**src/rtl/wb_host_master.sv**
```systemverilog
// wb_host_master
// Wishbone classic single-transfer initiator. Accepts one command at a time
// from a valid/ready stream, runs one read or write on the wbm_* port, and
// returns the result (read data or a timeout error) on a valid/ready
// response stream. Timed-out transfers are tallied in a saturating counter.
//
// Ports:
//   clk, rst_n            clock, synchronous active-low reset
//   cmd_valid/cmd_ready   command handshake; cmd_we/adr/dat/sel payload
//   rsp_valid/rsp_ready   response handshake; rsp_dat/rsp_err payload
//   wbm_*                 Wishbone classic master signals
//   busy                  high whenever a command is being processed
//   err_count             saturating count of timeout aborts since reset
module wb_host_master #(
  parameter  int ADR_W    = 32,
  parameter  int DAT_W    = 32,
  parameter  int TIMEOUT  = 256,
  parameter  int ERRCNT_W = 8,
  localparam int SEL_W    = DAT_W / 8
) (
  input  logic                clk,
  input  logic                rst_n,
  input  logic                cmd_valid,
  output logic                cmd_ready,
  input  logic                cmd_we,
  input  logic [ADR_W-1:0]    cmd_adr,
  input  logic [DAT_W-1:0]    cmd_dat,
  input  logic [SEL_W-1:0]    cmd_sel,
  output logic                rsp_valid,
  input  logic                rsp_ready,
  output logic [DAT_W-1:0]    rsp_dat,
  output logic                rsp_err,
  output logic                wbm_cyc_o,
  output logic                wbm_stb_o,
  output logic                wbm_we_o,
  output logic [SEL_W-1:0]    wbm_sel_o,
  output logic [ADR_W-1:0]    wbm_adr_o,
  output logic [DAT_W-1:0]    wbm_dat_o,
  input  logic [DAT_W-1:0]    wbm_dat_i,
  input  logic                wbm_ack_i,
  output logic                busy,
  output logic [ERRCNT_W-1:0] err_count
);

  // Counter only needs to reach TIMEOUT-1: the abort fires on the edge that
  // ends the TIMEOUT-th STB cycle, when the count still reads TIMEOUT-1.
  localparam int CNT_W = $clog2(TIMEOUT);
  localparam logic [CNT_W-1:0] CNT_LAST = CNT_W'(TIMEOUT - 1);

  typedef enum logic [1:0] {
    ST_IDLE = 2'd0,
    ST_BUS  = 2'd1,
    ST_RESP = 2'd2
  } state_t;

  state_t              state_r,   state_s;
  logic                cyc_r,     cyc_s;
  logic                we_r,      we_s;
  logic [SEL_W-1:0]    sel_r,     sel_s;
  logic [ADR_W-1:0]    adr_r,     adr_s;
  logic [DAT_W-1:0]    dat_r,     dat_s;
  logic                rvalid_r,  rvalid_s;
  logic [DAT_W-1:0]    rdat_r,    rdat_s;
  logic                rerr_r,    rerr_s;
  logic [ERRCNT_W-1:0] errcnt_r,  errcnt_s;
  logic [CNT_W-1:0]    tmo_cnt_r, tmo_cnt_s;

  function automatic logic [ERRCNT_W-1:0] sat_inc(input logic [ERRCNT_W-1:0] v);
    if (v == {ERRCNT_W{1'b1}}) begin
      sat_inc = v;
    end else begin
      sat_inc = v + ERRCNT_W'(1);
    end
  endfunction

  // Next-state and next-output logic for the transfer FSM.
  always_comb begin
    state_s   = state_r;
    cyc_s     = cyc_r;
    we_s      = we_r;
    sel_s     = sel_r;
    adr_s     = adr_r;
    dat_s     = dat_r;
    rvalid_s  = rvalid_r;
    rdat_s    = rdat_r;
    rerr_s    = rerr_r;
    errcnt_s  = errcnt_r;
    tmo_cnt_s = tmo_cnt_r;
    case (state_r)
      ST_IDLE: begin
        if (cmd_valid) begin
          state_s   = ST_BUS;
          cyc_s     = 1'b1;
          we_s      = cmd_we;
          sel_s     = cmd_sel;
          adr_s     = cmd_adr;
          dat_s     = cmd_dat;
          tmo_cnt_s = {CNT_W{1'b0}};
        end else begin
          state_s = ST_IDLE;
        end
      end
      ST_BUS: begin
        // ACK has priority over the timeout on the final cycle.
        if (wbm_ack_i) begin
          state_s  = ST_RESP;
          cyc_s    = 1'b0;
          we_s     = 1'b0;
          sel_s    = {SEL_W{1'b0}};
          rvalid_s = 1'b1;
          rerr_s   = 1'b0;
          rdat_s   = we_r ? {DAT_W{1'b0}} : wbm_dat_i;
        end else if (tmo_cnt_r == CNT_LAST) begin
          state_s  = ST_RESP;
          cyc_s    = 1'b0;
          we_s     = 1'b0;
          sel_s    = {SEL_W{1'b0}};
          rvalid_s = 1'b1;
          rerr_s   = 1'b1;
          rdat_s   = {DAT_W{1'b0}};
          errcnt_s = sat_inc(errcnt_r);
        end else begin
          tmo_cnt_s = tmo_cnt_r + CNT_W'(1);
        end
      end
      ST_RESP: begin
        if (rsp_ready) begin
          state_s  = ST_IDLE;
          rvalid_s = 1'b0;
        end else begin
          state_s = ST_RESP;
        end
      end
      default: begin
        state_s  = ST_IDLE;
        cyc_s    = 1'b0;
        we_s     = 1'b0;
        sel_s    = {SEL_W{1'b0}};
        rvalid_s = 1'b0;
      end
    endcase
  end

  // State and output registers with synchronous active-low reset.
  always_ff @(posedge clk) begin
    if (!rst_n) begin
      state_r   <= ST_IDLE;
      cyc_r     <= 1'b0;
      we_r      <= 1'b0;
      sel_r     <= {SEL_W{1'b0}};
      adr_r     <= {ADR_W{1'b0}};
      dat_r     <= {DAT_W{1'b0}};
      rvalid_r  <= 1'b0;
      rdat_r    <= {DAT_W{1'b0}};
      rerr_r    <= 1'b0;
      errcnt_r  <= {ERRCNT_W{1'b0}};
      tmo_cnt_r <= {CNT_W{1'b0}};
    end else begin
      state_r   <= state_s;
      cyc_r     <= cyc_s;
      we_r      <= we_s;
      sel_r     <= sel_s;
      adr_r     <= adr_s;
      dat_r     <= dat_s;
      rvalid_r  <= rvalid_s;
      rdat_r    <= rdat_s;
      rerr_r    <= rerr_s;
      errcnt_r  <= errcnt_s;
      tmo_cnt_r <= tmo_cnt_s;
    end
  end

  // CYC and STB are identical for single classic transfers.
  assign wbm_cyc_o = cyc_r;
  assign wbm_stb_o = cyc_r;
  assign wbm_we_o  = we_r;
  assign wbm_sel_o = sel_r;
  assign wbm_adr_o = adr_r;
  assign wbm_dat_o = dat_r;
  assign rsp_valid = rvalid_r;
  assign rsp_dat   = rdat_r;
  assign rsp_err   = rerr_r;
  assign err_count = errcnt_r;
  assign cmd_ready = (state_r == ST_IDLE);
  assign busy      = (state_r != ST_IDLE);

endmodule

```
**config.mk**
```make
export PLATFORM = ihp-sg13g2
export DESIGN_NAME = wb_host_master
export DESIGN_NICKNAME = d
export VERILOG_FILES = /design/src/rtl/wb_host_master.sv
export SDC_FILE = /design/constraint.sdc
export NUM_CORES = 1
export LEC_CHECK = 0
export CORE_ASPECT_RATIO = 1.2
export CORE_MARGIN = 25
export CORE_UTILIZATION = 59
export CTS_BUF_LIST = sg13g2_buf_8
export CTS_CLUSTER_SIZE = 8
export DETAILED_ROUTE_END_ITERATION = 7
export DONT_BUFFER_PORTS = 1
export PLACE_DENSITY = 0.79
export SLEW_MARGIN = 5
export SYNTH_ARGS = -nofsm -noshare
export SYNTH_HDL_FRONTEND = slang
export SYNTH_SLANG_ARGS = --single-unit
```
**constraint.sdc**
```tcl
create_clock -name clk -period 2 [get_ports clk]
set_input_delay 0.1 -clock clk [delete_from_list [all_inputs] [get_ports clk]]
set_output_delay 0.1 -clock clk [all_outputs]
set_load 0.1 [all_outputs]
```
==> results_dict.tcl, run 1 <==
set metrics [dict create \
    status "finished, violations left" \
    violations "fanout limit" \
    tap_cells 0 \
    swShare_pct 23.2 \
    routed_via_density 6.35 \
    hold_path_class "input pin to flip-flop" \
    p_leak_nw 279 \
    clk_pin_slew_ps 20 \
    worstMarginPinSlew_ps 531 \
    finClkSkew_ps 7.38 \
    wl_metal4_um 1960 \
    multiInputGateArea_um2 3160 \
    finish.net_count 949 \
    cts_tree "built" \
    clkPwrFrac_pct 38.0 \
    grt_max_degree 17 \
    avgSynthCellArea_um2 17.9 \
    start_util_pct 61.3 \
    crit_end "wbm_sel_o[3]$_SDFFE_PN0P_" \
    startpoint "state_r[0]$_SDFFE_PN0P_" \
    dr_wl_metal3_um 11900 \
    critPathRequiredTime_ps 2180 \
    drt_first_pass_iters 4 \
    area_growth_pct 38.5 \
    antenna_found_initial 0 \
    fin_crit_sh_pct 88.1 \
    worstHoldPathCells 2 \
    grt_overflow 0 \
    synthesis.area_um2 9730 \
    final_max_slew_viol_count 0 \
    finalHoldViolations 0 \
    htreeDepth 5 \
    ff_latch_area_um2 5980 \
    worstPathArrival_ps 1940 \
    r2r_cells 7 \
    die_h_um 191 \
    grt_pass1_wl_um 43400 \
    final_area_um2 13500 \
    vdd_ir_drop_max_mv 8.61 \
    drtIter0Drc 486 \
    antenna_left 0 \
    gp_congestion 0.583 \
    design.core.area_um2 15900 \
    hpwl_um 18000 \
    tns_ps 0 \
    drv_cap 0 \
    grt_pass1_vias 5136 \
    drive_gt1_share_pct 6.73 \
    drc 0 \
    synth-seq-cells 122 \
    r2r_start "state_r[0]$_SDFFE_PN0P_" \
    wirelength_metal2_um 16400 \
    pin_count 221 \
    cts_made_buffers 49 \
    clock_sinks 122 \
    path_max_fanout 8 \
    clk_path_buf_depth 3 \
    startpoint_type "flip-flop" \
    dieArea_um2 31900 \
    r2r_end "wbm_sel_o[3]$_SDFFE_PN0P_" \
    cp-end-kind "flip-flop" \
    synthTopCellsByCount "nand2_1, dfrbpq_1, a21oi_1" \
    port_buffers 0 \
    row_count 36 \
    grtUsageTotal_pct 12.6 \
    die_w_um 167 \
    intPower_mw 5.46 \
    synth_area_leader_cell "dfrbpq_1" \
    rsz0062_at_grt "no" \
    num_vias 5381 \
    max_clock_freq_mhz 567 \
    period_needed_ps 1760 \
    diodes 0 \
    slew_headroom_pct 78.8 \
    critical_path_class "flip-flop to flip-flop" \
    fill_cells 467 \
    yosys-top-cells-area "dfrbpq_1, nand2_1, a21oi_1" \
    finalSetupViolCount 0 \
    p_per_area_nw_per_um2 527 \
    switchingPower_mw 1.65 \
    dpl_cell_area_um2 10600 \
    clockRootBuffer "buf_8" \
    wire_per_inst_um 35.7 \
    ys.flop_type "dfrbpq_1" \
    insertion_delay_ps 300 \
    synth_cell_types 31 \
    synthCells 543 \
    rrSetupSlack_ps 240 \
    wl_um 30200 \
    synth_top_cell_area_share_pct 61.4 \
    drv_fanout 1 \
    comb_power_share_pct 6.8 \
    synth.most_common_cell "nand2_1" \
    yosys_warnings 1 \
    p_seq_share_pct 55.2 \
    ys_seq_area_share_pct 61.4 \
]
[critical path: stages (launching register included)]
cell	delay (ps)
dfrbpq_1	230
nor2b_2	210
nand2_1	150
o21ai_1	280
buf_1	230
nand3_1	120
o21ai_1	60
dlygate4sd3_1	380
[worst min path at each step]
stage | start | end | slack (ps)
2_1_floorplan | cmd_adr[0] | wbm_adr_o[0]$_SDFFE_PN0P_ | 210
3_3_place_gp | rst_n | wbm_sel_o[1]$_SDFFE_PN0P_ | 210
3_5_place_dp | cmd_adr[31] | wbm_adr_o[31]$_SDFFE_PN0P_ | 210
4_1_cts | rst_n | rsp_dat[27]$_SDFFE_PN0P_ | 20
5_1_grt | rst_n | rsp_dat[22]$_SDFFE_PN0P_ | 30
6_report | rst_n | rsp_dat[22]$_SDFFE_PN0P_ | 30
[metrics by stage]
step | power [mW] | hold slack, ps | util (%) | setup WS [ps] | cells
finish | 7.10 | 26.1 | 84.9 | 238 | 847
global route | 7.27 | 34.9 | 84.9 | 129 | 847
CTS | 6.99 | 16.2 | 84.9 | 307 | 846
detailed placement | 4.24 | 212 | 66.7 | 488 | 687
global placement | 4.23 | 208 | 66.6 | 540 | 685
floorplan | 4.16 | 206 | - | 628 | 664
[kinds of logic after synthesis]
family	count (synthesis)	share of synthesized area (%)
xor gates and xnor gates	1	0.149
other	1	0.0746
muxes	2	0.373
and+or+nand+nor	230	18.9
buffers and inverters	55	6.06
AOI/OAI and AO/OA	132	13.0
DFF	122	61.4
[state kept, by name (all words and copies together) (netlist names)]
signal,count
rsp_err,1
err_count,8
wbm_we_o,1
wbm_sel_o,4
wbm_cyc_o,1
wbm_dat_o,32
rsp_valid,1
wbm_adr_o,32
tmo_cnt_r,8
rsp_dat,32
state_r,2
[layer usage]
metal | global-route usage, % | share of wire [%]
Metal2 | 35.2 | 54
Metal3 | 16.5 | 39
Metal4 | 0.943 | 6.5
Metal5 | 0 | 0.050
[cell usage in the layout, fill, tap and decap left out, types with 4 or more instances in the layout]
master         count
nor2_1            45
nor3_1             8
inv_1             16
dlygate4sd3_1    104
a22oi_1           32
buf_1             67
dfrbpq_1         122
o21ai_1           15
and3_1             4
nand3_1           12
buf_8             50
and2_1             6
nand4_1            6
nand2_1          134
a21oi_1           83
tiehi            122
[timing repair]
action / 4_1_cts / 5_1_grt
gates resized for setup: 0 / 0
hold buffers: 104 / 0
hold endpoints to repair: 105 / 0
setup buffers: 0 / 0
[layout make-up]
type                       count  share of cell area, %
sequential                   122                   44.3
multi-input combinational    365                   23.4
timing repair buffer         173                   16.5
clock buffer                  49                   8.58
tie                          122                   6.57
inverter                      10                  0.404
clock inverter                 6                  0.242
[power by group through the flow]
stage | clock network [mW] | registers [mW] | logic, mW
detailed placement | 0 | 3.94 | 0.302
global route | 2.82 | 3.93 | 0.519
finish | 2.70 | 3.92 | 0.482
floorplan | 0 | 3.92 | 0.242
CTS | 2.63 | 3.92 | 0.436
global placement | 0 | 3.94 | 0.288
Power figures use the tool's default switching activity.
==> inputs of run 2 (changes only) <==
- clock period: 2 -> 1.7 ns (I/O delays scaled with it)
==> results_dict.tcl, run 2 (same netlist as run 1, synthesis figures left out) <==
set metrics [dict create \
    drv_fanout 1 \
    drtIter0Drc 526 \
    area_growth_pct 39.4 \
    p_leak_nw 270 \
    clock_sinks 122 \
    path_max_fanout 8 \
    dpl_cell_area_um2 10600 \
    switchingPower_mw 1.93 \
    hold_path_class "input pin to flip-flop" \
    final_max_slew_viol_count 0 \
    grt_pass1_wl_um 43500 \
    intPower_mw 6.43 \
    grt_max_degree 17 \
    clkPwrFrac_pct 37.9 \
    hpwl_um 18200 \
    startpoint_type "flip-flop" \
    final_common_cell "nand2_1" \
    hold_slack_ps 94.7 \
    critPathRequiredTime_ps 1880 \
    die_h_um 191 \
    violations "fanout limit" \
    fin_crit_sh_pct 98.6 \
    clk_pin_slew_ps 20 \
    worstMarginPinSlew_ps 545 \
    grt_overflow 0 \
    grtUsageTotal_pct 12.5 \
    layout_common_cells "nand2_1, dfrbpq_1, tiehi" \
    htreeDepth 5 \
    clockRootBuffer "buf_8" \
    final_area_um2 13600 \
    period_needed_ps 1680 \
    comb_power_share_pct 7.0 \
    insertion_delay_ps 300 \
    vdd_ir_drop_max_mv 15.9 \
    grt_pass1_vias 5117 \
    drv_cap 0 \
    finalSetupViolCount 0 \
    antenna_left 0 \
    dieArea_um2 31900 \
    critical_path_class "flip-flop to flip-flop" \
    routed_via_density 6.31 \
    cp_common_cell "o21ai_1" \
    antenna_found_initial 0 \
    swShare_pct 23.1 \
    slowest_delay_ps 390 \
    p_per_area_nw_per_um2 617 \
    pin_count 221 \
    utilization_pct 85.4 \
    p_total_mw 8.36 \
    slew_headroom_pct 78.3 \
    num_vias 5379 \
    gp_congestion 0.579 \
    wl_um 30200 \
    crit_slowest_cell "dlygate4sd3_1" \
    drive_gt1_share_pct 7.50 \
    clk_path_buf_depth 3 \
    design.core.area_um2 15900 \
    row_count 36 \
    finish.net_count 955 \
    drc 0 \
    drt_first_pass_iters 4 \
    finalHoldViolations 0 \
    port_buffers 0 \
    worstPathArrival_ps 1860 \
    finClkSkew_ps 7.05 \
    cts_made_buffers 49 \
    tns_ps 0 \
    diodes 0 \
    max_clock_freq_mhz 596 \
    wire_per_inst_um 35.4 \
    start_util_pct 61.3 \
    die_w_um 167 \
    p_seq_share_pct 55.1 \
    cts_tree "built" \
    crit_chain "nor2b_2 > nand2_1 > o21ai_1 > buf_2 > nand3_1 > o21ai_1 > dlygate4sd3_1" \
    status "finished, violations left" \
    tap_cells 0 \
    cp-end-kind "flip-flop" \
]
==> run 2: cell type report <==
class	instances	area (um2)
tie cells	122	885
repair buffers	179	2300
inverters	10	54.4
clock buffers	49	1160
clock inverters	6	32.7
flip-flops and latches	122	5980
fillers	475	2310
multi-input cells	365	3160
==> run 2: worst paths after layout <==
path	endpoint	slack [ps]	startpoint	cells after the start
max reg2reg	wbm_sel_o[2]$_SDFFE_PN0P_	20	state_r[0]$_SDFFE_PN0P_	7
min	tmo_cnt_r[0]$_SDFFE_PN0P_	90	wbm_ack_i	5
min reg2reg	tmo_cnt_r[7]$_SDFFE_PN0P_	300	tmo_cnt_r[7]$_SDFFE_PN0P_	2
max	wbm_sel_o[2]$_SDFFE_PN0P_	20	state_r[0]$_SDFFE_PN0P_	7
==> run 2: stage by stage <==
| step | setup slack, ps | std cells |
|---|---|---|
| after floorplan | 328 | 664 |
| after global placement | 306 | 688 |
| after detailed placement | 234 | 688 |
| after CTS | 22.8 | 847 |
| after global routing | -34.5 | 853 |
| final | 23.0 | 853 |
==> run 2: critical path, delay by kind of cell, from the launching register on <==
kind	cells	cell delay [ps]
buffers and inverters	2	590
DFF	1	240
and+or+nand+nor	3	390
AOI/OAI and AO/OA	2	330
==> run 2: what timing repair did <==
action                     4_1_cts  5_1_grt
setup buffers                    0        5
hold endpoints to repair       105        0
setup endpoints to repair        0        1
hold buffers                   104        0
gates resized for setup          0        2
==> run 2: routing by layer <==
layer	GRT usage, %	vias up	part of all wire, %	routed length (um)
Metal4	0.746	7	7.4	2250
Metal2	35.3	2597	54	16400
Metal1	-	2439	-	-
Metal3	16.4	336	38	11500
Metal5	0	-	0.076	23
==> run 2: power groups by stage <==
stage / logic, mW / registers (mW) / clock network (mW)
3_5_place_dp: 0.370 / 4.63 / 0
4_1_cts: 0.527 / 4.61 / 3.10
5_1_grt: 0.631 / 4.62 / 3.31
6_report: 0.585 / 4.61 / 3.17
2_1_floorplan: 0.284 / 4.61 / 0
3_3_place_gp: 0.355 / 4.63 / 0
==> inputs of run 3 (changes only) <==
- CORE_UTILIZATION: 59 -> 63
- PLACE_DENSITY: 0.79 -> 0.84
==> results_dict.tcl, run 3 (same netlist as run 1, synthesis figures left out) <==
set metrics [dict create \
    cts_made_buffers 49 \
    drive_gt1_share_pct 8.29 \
    fill_cells 343 \
    routed_via_density 6.81 \
    grtUsageTotal_pct 14.1 \
    grt_pass1_wl_um 46100 \
    comb_power_share_pct 7.3 \
    period_needed_ps 1700 \
    grt_max_degree 17 \
    startpoint_type "flip-flop" \
    finalHoldViolations 0 \
    num_vias 5833 \
    drt_first_pass_iters 4 \
    final_max_slew_viol_count 0 \
    max_clock_freq_mhz 589 \
    cts_tree "built" \
    clk_pin_slew_ps 30 \
    pin_count 221 \
    rrSetupSlack_ps 2 \
    intPower_mw 6.44 \
    start_util_pct 65.2 \
    antenna_left 0 \
    design.core.area_um2 14900 \
    clockRootBuffer "buf_8" \
    utilization_pct 91.1 \
    antenna_found_initial 0 \
    port_buffers 0 \
    die_w_um 163 \
    drtIter0Drc 697 \
    instances_no_fill 856 \
    grt_overflow 0 \
    htreeDepth 5 \
    grt_pass1_vias 5471 \
    dp.cells 686 \
    worstMarginPinSlew_ps 556 \
    path_max_fanout 8 \
    tap_cells 0 \
    insertion_delay_ps 300 \
    tns_ps 0 \
    p_leak_nw 222 \
    diodes 0 \
    slew_headroom_pct 77.8 \
    cp-end-kind "flip-flop" \
    dieArea_um2 30400 \
    drv_fanout 1 \
    status "finished, violations left" \
    clk_path_buf_depth 3 \
    row_count 35 \
    switchingPower_mw 2.01 \
    die_h_um 186 \
    fin_crit_sh_pct 99.9 \
    clkPwrFrac_pct 38.1 \
    area_growth_pct 39.8 \
    gp_congestion 0.612 \
    final_common_cell "nand2_1" \
    violations "fanout limit" \
    finalSetupViolCount 0 \
    swShare_pct 23.8 \
    drv_cap 0 \
    drc 0 \
    finClkSkew_ps 7.99 \
    hold_slack_ps 125 \
    worstPathArrival_ps 1880 \
    layout_common_cells "nand2_1, tiehi, dfrbpq_1" \
    wire_per_inst_um 40.1 \
    p_per_area_nw_per_um2 621 \
    p_total_mw 8.45 \
    clock_sinks 122 \
    wl_um 34300 \
    hpwl_um 18200 \
    critPathRequiredTime_ps 1880 \
    critical_path_class "flip-flop to flip-flop" \
    finish.net_count 958 \
    vdd_ir_drop_max_mv 10.5 \
    hold_path_class "input pin to flip-flop" \
    p_seq_share_pct 54.6 \
]
## run 3: cell types whose count changed in the layout (fill, tap and decap cells not counted)
cell      before  now
buf_2          4    9
buf_1         67   65
dfrbpq_1     122  120
dfrbpq_2       0    2
buf_4          2    1
buf_8         51   52
## run 3: final cells by class
class                           instances  area, um2  area share, %
Clock buffer                           49       1160           8.50
Clock inverter                          6       32.7          0.240
Inverter                               10       54.4          0.400
Multi-Input combinational cell        365       3160           23.2
Sequential cell                       122       5980           44.0
Tie cell                              122        885           6.51
Timing Repair Buffer                  182       2340           17.2
## run 3: path summary, 6_finish.rpt
kind         cells after the start                       from                        end
max reg2reg                      7    state_r[0]$_SDFFE_PN0P_  wbm_sel_o[1]$_SDFFE_PN0P_
max                              7    state_r[0]$_SDFFE_PN0P_  wbm_sel_o[1]$_SDFFE_PN0P_
min                              3                  cmd_valid      wbm_we_o$_SDFFE_PN0P_
min reg2reg                      2  tmo_cnt_r[3]$_SDFFE_PN0P_  tmo_cnt_r[3]$_SDFFE_PN0P_
## run 3: power by group through the flow
stage / logic [mW] / clock network, mW / registers (mW)
floorplan: 0.284 / 0 / 4.61
global placement: 0.351 / 0 / 4.63
detailed placement: 0.367 / 0 / 4.64
CTS: 0.526 / 3.09 / 4.61
global route: 0.654 / 3.33 / 4.63
finish: 0.615 / 3.22 / 4.62
## run 3: critical path, cell delays in order, from the launching register on
cell	delay, ps
dfrbpq_1	260
nor2b_2	200
nand2_1	150
o21ai_1	190
buf_2	180
nand3_1	110
o21ai_1	70
dlygate4sd3_1	410
## run 3: layer usage
| layer | wire length (um) | track usage, % | vias up |
|---|---|---|---|
| Metal5 | 132 | 0 | - |
| Metal1 | - | - | 2434 |
| Metal3 | 13400 | 19.3 | 526 |
| Metal4 | 3650 | 1.54 | 14 |
| Metal2 | 17200 | 37.9 | 2859 |
## run 3: repair_timing
action                                  4_1_cts  5_1_grt
gates resized for setup                       0        4
endpoints found under the setup margin        0        3
hold buffers                                104        0
endpoints found under the hold margin       105        0
setup buffers                                 0       10
## run 3: through the flow
stage	worst slack [ps]	area [um2]
final	1.54	13600
after global routing	-37.3	13600
after CTS	77.3	13500
after detailed placement	273	10600
after global placement	337	10600
after floorplan	328	10600
